### src/rtl/sdfake_mem_arbiter_if.sv
// Emulator read port, loader write port and single-port RAM port of the card-image arbiter.
// master = arbiter side, slave = emulator/loader/RAM side.
interface sdfake_mem_arbiter_if #(
   parameter int AW = 12,
   parameter int DW = 8
);
   logic          rd_req;
   logic [63:0]   rd_addr;
   logic [DW-1:0] rd_data;
   logic          rd_oob;

   logic          wr_valid;
   logic          wr_ready;
   logic [AW-1:0] wr_addr;
   logic [DW-1:0] wr_data;

   logic          ram_en;
   logic          ram_we;
   logic [AW-1:0] ram_addr;
   logic [DW-1:0] ram_wdata;
   logic [DW-1:0] ram_rdata;

   modport master (
      input  rd_req, rd_addr, wr_valid, wr_addr, wr_data, ram_rdata,
      output rd_data, rd_oob, wr_ready, ram_en, ram_we, ram_addr, ram_wdata
   );

   modport slave (
      output rd_req, rd_addr, wr_valid, wr_addr, wr_data, ram_rdata,
      input  rd_data, rd_oob, wr_ready, ram_en, ram_we, ram_addr, ram_wdata
   );
endinterface

### src/rtl/sdfake_mem_arbiter.sv
// Shares one single-port byte RAM between the SD-emulator read port and a host loader write port.
// Latency: read data 1 cycle after rd_req, held until the next read; RAM cleared after every reset.
// Backpressure: reads always win; wr_ready drops in any cycle with rd_req or outside RUN.
module sdfake_mem_arbiter #(
   parameter int            AW       = 12,
   parameter int            DW       = 8,
   parameter logic [DW-1:0] INIT_VAL = '0
) (
   input  logic                 clk,
   input  logic                 rst_n,
   sdfake_mem_arbiter_if.master bus,
   output logic                 init_done,
   output logic [15:0]          wr_stall_cnt
);
   typedef enum logic [1:0] {IDLE, INIT, RUN} state_t;

   state_t        state;
   state_t        state_nxt;
   logic [AW-1:0] init_cnt;
   logic          rd_in_range;
   logic          rd_ram;
   logic          wr_fire;
   logic          rd_pend;
   logic [DW-1:0] rd_hold;

   assign rd_in_range  = (bus.rd_addr[63:AW] == '0);
   assign rd_ram       = bus.rd_req && rd_in_range && (state == RUN);
   assign bus.wr_ready = (state == RUN) && !bus.rd_req;
   assign wr_fire      = bus.wr_valid && bus.wr_ready;
   assign init_done    = (state == RUN);

   always_ff @(posedge clk or negedge rst_n) begin
      if (!rst_n) begin
         state    <= IDLE;
         init_cnt <= '0;
      end else begin
         state <= state_nxt;
         if (state == INIT)
            init_cnt <= init_cnt + 1'b1;
      end
   end

   // Sweep owns the RAM during INIT; afterwards an in-range read pre-empts any write.
   always_comb begin
      state_nxt     = state;
      bus.ram_en    = 1'b0;
      bus.ram_we    = 1'b0;
      bus.ram_addr  = '0;
      bus.ram_wdata = '0;
      unique case (state)
         IDLE: state_nxt = INIT;
         INIT: begin
            bus.ram_en    = 1'b1;
            bus.ram_we    = 1'b1;
            bus.ram_addr  = init_cnt;
            bus.ram_wdata = INIT_VAL;
            if (init_cnt == '1)
               state_nxt = RUN;
         end
         RUN: begin
            if (rd_ram) begin
               bus.ram_en   = 1'b1;
               bus.ram_addr = bus.rd_addr[AW-1:0];
            end else if (wr_fire) begin
               bus.ram_en    = 1'b1;
               bus.ram_we    = 1'b1;
               bus.ram_addr  = bus.wr_addr;
               bus.ram_wdata = bus.wr_data;
            end
         end
         default: state_nxt = IDLE;
      endcase
   end

   // A newer request overrides capture of the previous RAM word into the hold register.
   always_ff @(posedge clk or negedge rst_n) begin
      if (!rst_n) begin
         rd_pend    <= 1'b0;
         rd_hold    <= INIT_VAL;
         bus.rd_oob <= 1'b0;
      end else begin
         rd_pend    <= rd_ram;
         bus.rd_oob <= bus.rd_req && !rd_in_range;
         if (bus.rd_req && !rd_ram)
            rd_hold <= INIT_VAL;
         else if (rd_pend)
            rd_hold <= bus.ram_rdata;
      end
   end

   assign bus.rd_data = rd_pend ? bus.ram_rdata : rd_hold;

   always_ff @(posedge clk or negedge rst_n) begin
      if (!rst_n)
         wr_stall_cnt <= '0;
      else if ((state == RUN) && bus.wr_valid && !bus.wr_ready && (wr_stall_cnt != 16'hFFFF))
         wr_stall_cnt <= wr_stall_cnt + 16'd1;
   end
endmodule
### src/flat_wrapper.sv
// flat-port wrapper written by rule: the top's interface ports become plain ports
module sdfake_mem_arbiter_flat 
#(
   parameter int            AW       = 12,
   parameter int            DW       = 8,
   parameter logic [DW-1:0] INIT_VAL = '0
)
  (clk, rst_n, init_done, wr_stall_cnt, bus_rd_req, bus_rd_addr, bus_wr_valid, bus_wr_addr, bus_wr_data, bus_ram_rdata, bus_rd_data, bus_rd_oob, bus_wr_ready, bus_ram_en, bus_ram_we, bus_ram_addr, bus_ram_wdata);
  sdfake_mem_arbiter_if #(.AW(AW), .DW(DW)) bus_i ();
  input  logic clk;
  input  logic rst_n;
  output logic init_done;
  output logic [15:0] wr_stall_cnt;
  input wire logic [$bits(bus_i.rd_req)-1:0] bus_rd_req;
  input wire logic [$bits(bus_i.rd_addr)-1:0] bus_rd_addr;
  input wire logic [$bits(bus_i.wr_valid)-1:0] bus_wr_valid;
  input wire logic [$bits(bus_i.wr_addr)-1:0] bus_wr_addr;
  input wire logic [$bits(bus_i.wr_data)-1:0] bus_wr_data;
  input wire logic [$bits(bus_i.ram_rdata)-1:0] bus_ram_rdata;
  output wire logic [$bits(bus_i.rd_data)-1:0] bus_rd_data;
  output wire logic [$bits(bus_i.rd_oob)-1:0] bus_rd_oob;
  output wire logic [$bits(bus_i.wr_ready)-1:0] bus_wr_ready;
  output wire logic [$bits(bus_i.ram_en)-1:0] bus_ram_en;
  output wire logic [$bits(bus_i.ram_we)-1:0] bus_ram_we;
  output wire logic [$bits(bus_i.ram_addr)-1:0] bus_ram_addr;
  output wire logic [$bits(bus_i.ram_wdata)-1:0] bus_ram_wdata;
  assign bus_i.rd_req = bus_rd_req;
  assign bus_i.rd_addr = bus_rd_addr;
  assign bus_i.wr_valid = bus_wr_valid;
  assign bus_i.wr_addr = bus_wr_addr;
  assign bus_i.wr_data = bus_wr_data;
  assign bus_i.ram_rdata = bus_ram_rdata;
  assign bus_rd_data = bus_i.rd_data;
  assign bus_rd_oob = bus_i.rd_oob;
  assign bus_wr_ready = bus_i.wr_ready;
  assign bus_ram_en = bus_i.ram_en;
  assign bus_ram_we = bus_i.ram_we;
  assign bus_ram_addr = bus_i.ram_addr;
  assign bus_ram_wdata = bus_i.ram_wdata;
  sdfake_mem_arbiter #(.AW(AW), .DW(DW), .INIT_VAL(INIT_VAL)) u_core (.clk(clk), .rst_n(rst_n), .bus(bus_i), .init_done(init_done), .wr_stall_cnt(wr_stall_cnt));
endmodule
### config.mk
export PLATFORM = ihp-sg13g2
export DESIGN_NAME = sdfake_mem_arbiter_flat
export DESIGN_NICKNAME = d
export VERILOG_FILES = /design/src/rtl/sdfake_mem_arbiter_if.sv /design/src/rtl/sdfake_mem_arbiter.sv /design/src/flat_wrapper.sv
export SDC_FILE = /design/constraint.sdc
export NUM_CORES = 1
export LEC_CHECK = 0
export BUFFER_PORTS_ARGS = -buffer_cell sg13g2_buf_1
export CAP_MARGIN = 10
export CORE_MARGIN = 17
export CORE_UTILIZATION = 46
export DETAILED_ROUTE_END_ITERATION = 8
export PLACE_DENSITY = 0.83
export SYNTH_ARGS = -nofsm -noshare
export SYNTH_HDL_FRONTEND = slang
export SYNTH_SLANG_ARGS = --single-unit
export TNS_END_PERCENT = 1
### constraint.sdc
create_clock -name clk -period 1.37 [get_ports clk]
set_input_delay 0.137 -clock clk [delete_from_list [all_inputs] [get_ports clk]]
set_output_delay 0.137 -clock clk [all_outputs]
set_load 0.02 [all_outputs]
==> results of run 1 <==
## flip-flops by register name (all words and copies together), names as in the netlist
register	flops
u_core.bus.rd_oob	1
u_core.init_cnt	12
u_core.rd_pend	1
u_core.rd_hold	8
u_core.state	2
u_core.wr_stall_cnt	16
## worst max-delay path, stage by stage
cell and delay, ns:
buf_1 0.05, nor4_1 0.17, and4_1 0.21, nand4_1 0.12, buf_4 0.12, buf_4 0.10
o21ai_1 0.10, buf_1 0.14
## path summary, 6_finish.rpt
path                                        start                      end  slack (ns)  cells past startpoint
max                               bus_rd_addr[46]          bus_ram_addr[9]        0.07                      8
min                                    bus_rd_req        u_core.bus.rd_oob        0.16                      2
max reg2reg                u_core.wr_stall_cnt[0]  u_core.wr_stall_cnt[12]        0.16                      5
min reg2reg                       u_core.state[1]          u_core.state[0]        0.29                      1
max in group asynchronous                   rst_n      u_core.init_cnt[11]        0.77                      3
min in group asynchronous                   rst_n  u_core.wr_stall_cnt[14]        0.24                      1
## stage by stage
step	utilization (%)	instance area, um2	std cells
2_1_floorplan	-	4190	255
3_3_place_gp	61.7	5320	413
3_5_place_dp	61.7	5320	413
4_1_cts	63.8	5500	426
5_1_grt	65.3	5630	431
6_report	65.3	5630	431
## kinds of logic after synthesis
family | Yosys count
multiplexers | 13
buffers and inverters | 22
AND/OR/NAND/NOR | 120
XOR/XNOR | 14
AO/OA/AOI/OAI | 46
flip-flops | 40
## where the power goes
part / internal, uW / switching (uW)
Clock: 240 / 238
Sequential: 1550 / 0.145
Combinational: 51.9 / 44.4
Total: 1840 / 283
## Yosys cell counts, types with 2 or more instances
master / number / area share (%)
a21o_1: 2 / 0.61
a21oi_1: 3 / 0.65
a22oi_1: 14 / 3.6
and2_1: 16 / 3.5
and3_1: 3 / 0.91
and4_1: 6 / 2.1
buf_1: 8 / 1.4
buf_2: 2 / 0.43
buf_4: 3 / 1.0
dfrbpq_1: 40 / 47
inv_1: 9 / 1.2
mux2_1: 13 / 5.6
nand2_1: 23 / 4.0
nand2b_1: 12 / 2.6
nand3_1: 10 / 2.2
nand4_1: 16 / 4.2
nor2_1: 9 / 1.6
nor4_1: 15 / 3.9
o21ai_1: 27 / 5.8
or3_1: 3 / 0.91
xnor2_1: 12 / 4.2
xor2_1: 2 / 0.69
## cell type report
class | count | area (um2) | share of cell area, %
clock buffer | 9 | 131 | 2.32
inverter | 9 | 49.0 | 0.870
timing repair buffer | 180 | 1410 | 25.1
multi-input combinational | 193 | 2070 | 36.8
sequential | 40 | 1960 | 34.9
## per-layer routing
| metal | vias up | GRT usage (%) | wire (um) |
|---|---|---|---|
| Metal5 | - | 0 | 0 |
| Metal4 | 0 | 0 | 330 |
| Metal3 | 64 | 12.8 | 4330 |
| Metal2 | 1084 | 24.2 | 6110 |
| Metal1 | 1309 | - | - |
## what timing repair did
| action | CTS | global route |
|---|---|---|
| resized for setup | 8 | 20 |
| setup buffers | 4 | 5 |
| pin swaps | 0 | 1 |
| setup endpoints to repair | 17 | 21 |
| hold buffers | 0 | 0 |
==> flow_summary.ini, run 1 <==
[placed_design]
hpwl_um = 9000
gp_congestion = 0.613
preCtsSetupSlack_ns = 0.0240
port_buffers = 144

[timing]
skew_ns = 0.00470
holdWs_ns = 0.162
hold_viol = 0
tns_ns = 0
setup_violations = 0
fanout_violations = 0
relSlewSlack_pct = 90.1
rsz0062_at_grt = yes
setup_ws_ns = 0.0652
finalCritPeriodShare_pct = 95.2
layout_min_cycle_time_ns = 1.30
worstMarginPinSlew_ns = 0.249
fmaxAchievable_ghz = 0.766
maxSlewViolCount = 0

[clock_tree]
cts_tree = built
clock-sinks = 40
clkLatencyLatePin_ns = 0.22
clk_transition_reported_paths_ns = 0.04
cts-root-buf = buf_4
numCtsBuffers = 9
cts.htree.levels = 3
clockBufferDepth = 2

[final_layout]
diodes = 0
layout-drive-gt1-share_pct = 8.35
n_fill_cell = 438
layout_commonest_cell = buf_1
area_growth_pct = 34.4
layout_common_cells = buf_1, dfrbpq_1, o21ai_1, nand2_1, nand4_1
fin_nets = 529

[global_routing]
grt_pass1_vias = 2526
grt_antenna_before_repair = 0
grt_use_total_pct = 8.89
grt_pass1_wl_um = 16400
grt_max_degree = 9
grt.overflow.total = 0

[synthesis]
syn-instance-count = 255
synth_nets = 351
ys_seq_area_share_pct = 46.8
synthMuxAreaShare_pct = 5.63
synth_area_um2 = 4190
yosys.area_share.simple_pct = 27.9
syn_avg_cell_area_um2 = 16.4
synth_comb_area_leader = simple AND/OR/NAND/NOR gates
synth_compound_area_share_pct = 10.7
yosys_register_bits = 40
synth-main-ff-cell = dfrbpq_1
yosys.area_share.xor_xnor_pct = 4.85
synthDistinctLibCells = 29
synth_warnings = 1

[die]
dieHeight_um = 129
dieArea_um2 = 16700
core_um2 = 8620
tap_cells = 0
ios = 145
initial_core_util_pct = 48.6
num_rows = 24
die_x_um = 129

[routing]
ant_nets = 0
vias = 2457
initialDrtViolationCount = 133
wirelength_um = 10800
dr.pass1.iters = 4
via_per_inst = 5.70
drc = 0
avgRoutedWirePerCell_um = 25.0

[worst_setup_path]
cp.required_ns = 1.23
endpoint_kind = output port
critPathLaunchType = input port
cp_max_fo = 8
path_class = in -> out
cp.arrival_ns = 1.17

[power]
power_density_nw_per_um2 = 378
fin_total_pwr_uw = 2130
vdd_drop_max_v = 0.00426
power.leakage_uw = 0.218

[worst_hold_path]
hold_class = in -> reg

[run_status]
status = complete, no violations

[flow_run]
cap_violations = 0
Note: power is estimated with default switching activity, not from simulation.
==> run 2, diff against run 1 <==
SETUP_SLACK_MARGIN = 0.2   (was not set)
SKIP_LAST_GASP = 1   (was not set)
==> flow_summary.ini, run 2 (same netlist as run 1, synthesis figures left out) <==
[final_layout]
reg.largest.list = u_core.wr_stall_cnt (16), u_core.init_cnt (12), u_core.rd_hold (8)
regMostFlops = u_core.wr_stall_cnt
layoutNonFillerInstCount = 425
layout_common_cells = buf_1, dfrbpq_1, o21ai_1, nand2_1, nand4_1
fin_nets = 523
fin_area_um2 = 5550
layout-drive-gt1-share_pct = 8.24
diodes = 0
largest_reg_flops = 16
area_growth_pct = 32.6
layout_commonest_cell = buf_1

[die]
ios = 145
core_um2 = 8620
initial_core_util_pct = 48.6
dieHeight_um = 129
dieArea_um2 = 16700
die_x_um = 129
tap_cells = 0
num_rows = 24

[worst_setup_path]
endpoint_kind = output port
timing.critical_path.from = u_core.state[0]
cp_num_buf_inv = 3
critPathTopFamily = buffers and inverters
cp_slowest_cell = dfrbpq_2
path_class = reg -> out
r2r_start = u_core.state[1]
critPathLaunchType = flip-flop
cp.arrival_ns = 1.20
cp_cell_sequence = nand2b_2, buf_2, nor3_2, buf_1, a22oi_1, o21ai_1, buf_1
critPathMostFrequentCell = buf_1
rrSetupSlack_ns = 0.06
cp.required_ns = 1.23
slowest_delay_ns = 0.18
cp_max_fo = 4

[global_routing]
grt.overflow.total = 0
grt_pass1_vias = 2423
grt_antenna_before_repair = 0
grt_use_total_pct = 9.17
grt_pass1_wl_um = 16700
grt_max_degree = 9

[power]
vdd_drop_max_v = 0.00515
power.leakage_uw = 0.222
power_density_nw_per_um2 = 383

[routing]
dr.pass1.iters = 4
via_per_inst = 5.89
avgRoutedWirePerCell_um = 26.3
wirelength_um = 11200
initialDrtViolationCount = 195
vias = 2503
ant_nets = 0
drc = 0

[clock_tree]
cts_tree = built
numCtsBuffers = 9
cts-root-buf = buf_4
clockBufferDepth = 2
clkLatencyLatePin_ns = 0.22
holdBufCountCts = 0
clk_transition_reported_paths_ns = 0.04
clock-sinks = 40
cts.htree.levels = 3

[timing]
setup_ws_ns = 0.0341
worstMarginPinSlew_ns = 0.313
hold_viol = 0
rsz0062_at_grt = yes
relSlewSlack_pct = 87.5
fmaxAchievable_ghz = 0.749
maxSlewViolCount = 0
tns_ns = 0
finalCritPeriodShare_pct = 97.5
skew_ns = 0.00197
setup_violations = 0
fanout_violations = 0
layout_min_cycle_time_ns = 1.34

[flow_run]
cap_violations = 0

[placed_design]
preCtsSetupSlack_ns = 0.0542
dpl_cell_area_um2 = 5300
gp_congestion = 0.644
post-place-cells = 408
hpwl_um = 9350
port_buffers = 144

[run_status]
status = complete, no violations

[worst_hold_path]
hold_class = in -> async
[run 2: changes by cell type in the layout (fill, tap and decap cells not counted), sizes merged]
cell,delta
buf,-6
[run 2: cell type report]
cell class                      count  area (um2)
Inverter                            9        49.0
Clock buffer                        9         131
Fill cell                         435        3070
Timing Repair Buffer              174        1330
Sequential cell                    40        1960
Multi-Input combinational cell    193        2080
[run 2: routing by layer]
| metal | global-route usage (%) | vias up | part of all wire (%) | wire length (um) |
|---|---|---|---|---|
| Metal5 | 0 | - | 0.14 | 16 |
| Metal4 | 0 | 2 | 2.9 | 328 |
| Metal3 | 12.6 | 70 | 40 | 4510 |
| Metal2 | 25.7 | 1136 | 57 | 6340 |
| Metal1 | - | 1295 | - | - |
[run 2: worst register-to-register path, stage by stage (launching register included)]
cell and delay, ns:
dfrbpq_2 0.19, buf_1 0.11, nand3b_1 0.17, nor4_2 0.19, buf_1 0.19, nand4_1 0.21
xnor2_1 0.13
[run 2: stage by stage]
stage / hold WS (ns) / power [uW] / utilization, %
5_1_grt: 0.121 / 2180 / 64.4
3_5_place_dp: 0.289 / 1670 / 61.5
3_3_place_gp: 0.282 / 1660 / 61.5
4_1_cts: 0.128 / 2140 / 64.1
2_1_floorplan: 0.234 / 1580 / -
6_report: 0.139 / 2130 / 64.4
[run 2: final timing paths]
kind | endpoint | cells after the start
setup / recovery | bus_ram_addr[11] | 7
hold / removal | u_core.wr_stall_cnt[13] | 1
setup reg to reg | u_core.wr_stall_cnt[11] | 6
hold reg to reg | u_core.init_cnt[11] | 1
max in group asynchronous | u_core.wr_stall_cnt[3] | 3
min in group clk | u_core.bus.rd_oob | 2
[run 2: report_power, final]
part	internal, uW	switching, uW
clock	240	238
sequential	1550	0.246
combinational	51.4	45.9
[run 2: what timing repair did]
item | in CTS | in global routing
pin swaps | 2 | 2
hold endpoints to repair | 0 | 0
gates resized for setup | 14 | 8
cloned | 0 | 0
setup buffers | 8 | 0
endpoints found under the setup margin | 28 | 38
==> run 3, diff against run 2 <==
CORE_UTILIZATION = 40   (was 46)
PLACE_DENSITY = 0.74   (was 0.83)
==> flow_summary.ini, run 3 (same netlist as run 1, synthesis figures left out) <==
[clock_tree]
numCtsBuffers = 9
clock-sinks = 40
cts_tree = built
clk_transition_reported_paths_ns = 0.04
cts.htree.levels = 3
clockBufferDepth = 2
cts-root-buf = buf_4
clkLatencyLatePin_ns = 0.22

[final_layout]
area_growth_pct = 35.1
diodes = 0
n_fill_cell = 581
regMostFlops = u_core.wr_stall_cnt
fin_area_um2 = 5660
fin_nets = 536
utilization_pct = 56.6
layout_common_cells = buf_1, dfrbpq_1, o21ai_1, nand2_1
layout-drive-gt1-share_pct = 8.45
largest_reg_flops = 16
reg.largest.list = u_core.wr_stall_cnt (16), u_core.init_cnt (12), u_core.rd_hold (8)
layout_commonest_cell = buf_1
layoutNonFillerInstCount = 438

[global_routing]
grt_pass1_vias = 2586
grt.overflow.total = 0
grt_antenna_before_repair = 0
grt_pass1_wl_um = 17000
grt_use_total_pct = 8.30
grt_max_degree = 9

[worst_setup_path]
cp.arrival_ns = 1.26
critPathLaunchType = flip-flop
r2r_start = u_core.state[0]
r2r_cells = 16
critPathMostFrequentCell = buf_2
reg2reg_to = u_core.state[1]
cp.required_ns = 1.23
slowest_delay_ns = 0.19
path_class = reg -> out
cp_slowest_cell = dfrbpq_2
cp_max_fo = 8
cp_cell_sequence = nand2b_1, buf_2, buf_4, nor3_2, buf_2, a22oi_1, o21ai_1, buf_1
rrSetupSlack_ns = -0.01
endpoint_kind = output port

[die]
num_rows = 26
tap_cells = 0
initial_core_util_pct = 41.9
die_x_um = 136
ios = 145
dieHeight_um = 136
core_um2 = 10000
dieArea_um2 = 18600

[routing]
ant_nets = 0
via_per_inst = 5.60
initialDrtViolationCount = 258
vias = 2451
wirelength_um = 11100
drc = 0
dr.pass1.iters = 4
avgRoutedWirePerCell_um = 25.4

[power]
power.leakage_uw = 0.294
power_density_nw_per_um2 = 376
p_clk_share_pct = 22.6
p_sw_uw = 287
swShare_pct = 13.5
vdd_drop_max_v = 0.00542
internal_power_uw = 1840
p_comb_share_pct = 4.5
seq_power_share_pct = 72.8

[timing]
maxSlewViolCount = 0
hold_viol = 0
fanout_violations = 0
layout_min_cycle_time_ns = 1.40
holdWs_ns = 0.142
relSlewSlack_pct = 89.1
fmaxAchievable_ghz = 0.714
setup_violations = 6
setup_ws_ns = -0.0312
skew_ns = 0.00336
finalCritPeriodShare_pct = 102
tns_ns = -0.0962
worstMarginPinSlew_ns = 0.272
rsz0062_at_grt = yes

[placed_design]
hpwl_um = 9290
dpl_cell_area_um2 = 5320
gp_congestion = 0.630
port_buffers = 144
post-place-cells = 408

[worst_hold_path]
min_to = u_core.bus.rd_oob
hold_start = bus_rd_req
hold_class = in -> reg
whs_path_depth = 2

[run_status]
status = finished with violations
violations = negative setup slack

[flow_run]
cap_violations = 0
-- run 3: power groups by stage --
stage / Combinational, uW / Sequential (uW) / Clock, uW
after floorplan: 10.4 / 1570 / 0
after global placement: 92.3 / 1570 / 0
after detailed placement: 95.6 / 1570 / 0
after CTS: 96.1 / 1550 / 495
after global routing: 108 / 1550 / 541
final: 95.9 / 1550 / 482
-- run 3: worst max path at each step --
stage,from,to,cells after the start
global placement,bus_rd_addr[12],bus_ram_addr[10],8
finish,u_core.state[0],bus_ram_addr[9],8
CTS,u_core.state[0],bus_ram_addr[10],7
floorplan,u_core.wr_stall_cnt[0],u_core.wr_stall_cnt[13],4
detailed placement,bus_rd_addr[21],bus_ram_en,8
global route,u_core.state[0],u_core.state[1],16
-- run 3: layout make-up --
type                       instances  area [um2]  area share (%)
clock buffer                       9         131            2.31
multi-input combinational        193        2080            36.8
inverter                           9        49.0           0.866
timing repair buffer             187        1430            25.3
sequential                        40        1960            34.7
-- run 3: repair_timing --
action | CTS | global route
pin swaps | 2 | 0
setup endpoints to repair | 24 | 41
hold buffers | 0 | 0
hold endpoints to repair | 0 | 0
setup buffers | 19 | 2
resized for setup | 19 | 1
-- run 3: critical path: cells and delay by family (launching register included) --
family / cells / cell delay, ns
AOI/OAI and AO/OA: 2 / 0.16
DFF: 1 / 0.19
and+or+nand+nor: 2 / 0.23
buffers and inverters: 4 / 0.45
-- run 3: per-stage QoR --
| stage | power, uW | worst slack [ns] |
|---|---|---|
| floorplan | 1580 | 0.204 |
| global placement | 1660 | 0.0988 |
| detailed placement | 1660 | 0.0646 |
| CTS | 2140 | 0.0704 |
| global route | 2200 | -0.118 |
| finish | 2130 | -0.0312 |
-- run 3: layer usage --
metal	part of all wire (%)	routed length [um]	vias to the layer above	track usage, %
Metal4	2.1	231	0	0
Metal1	-	-	1325	-
Metal5	0	0	-	0
Metal2	56	6260	1072	22.6
Metal3	42	4650	54	11.9
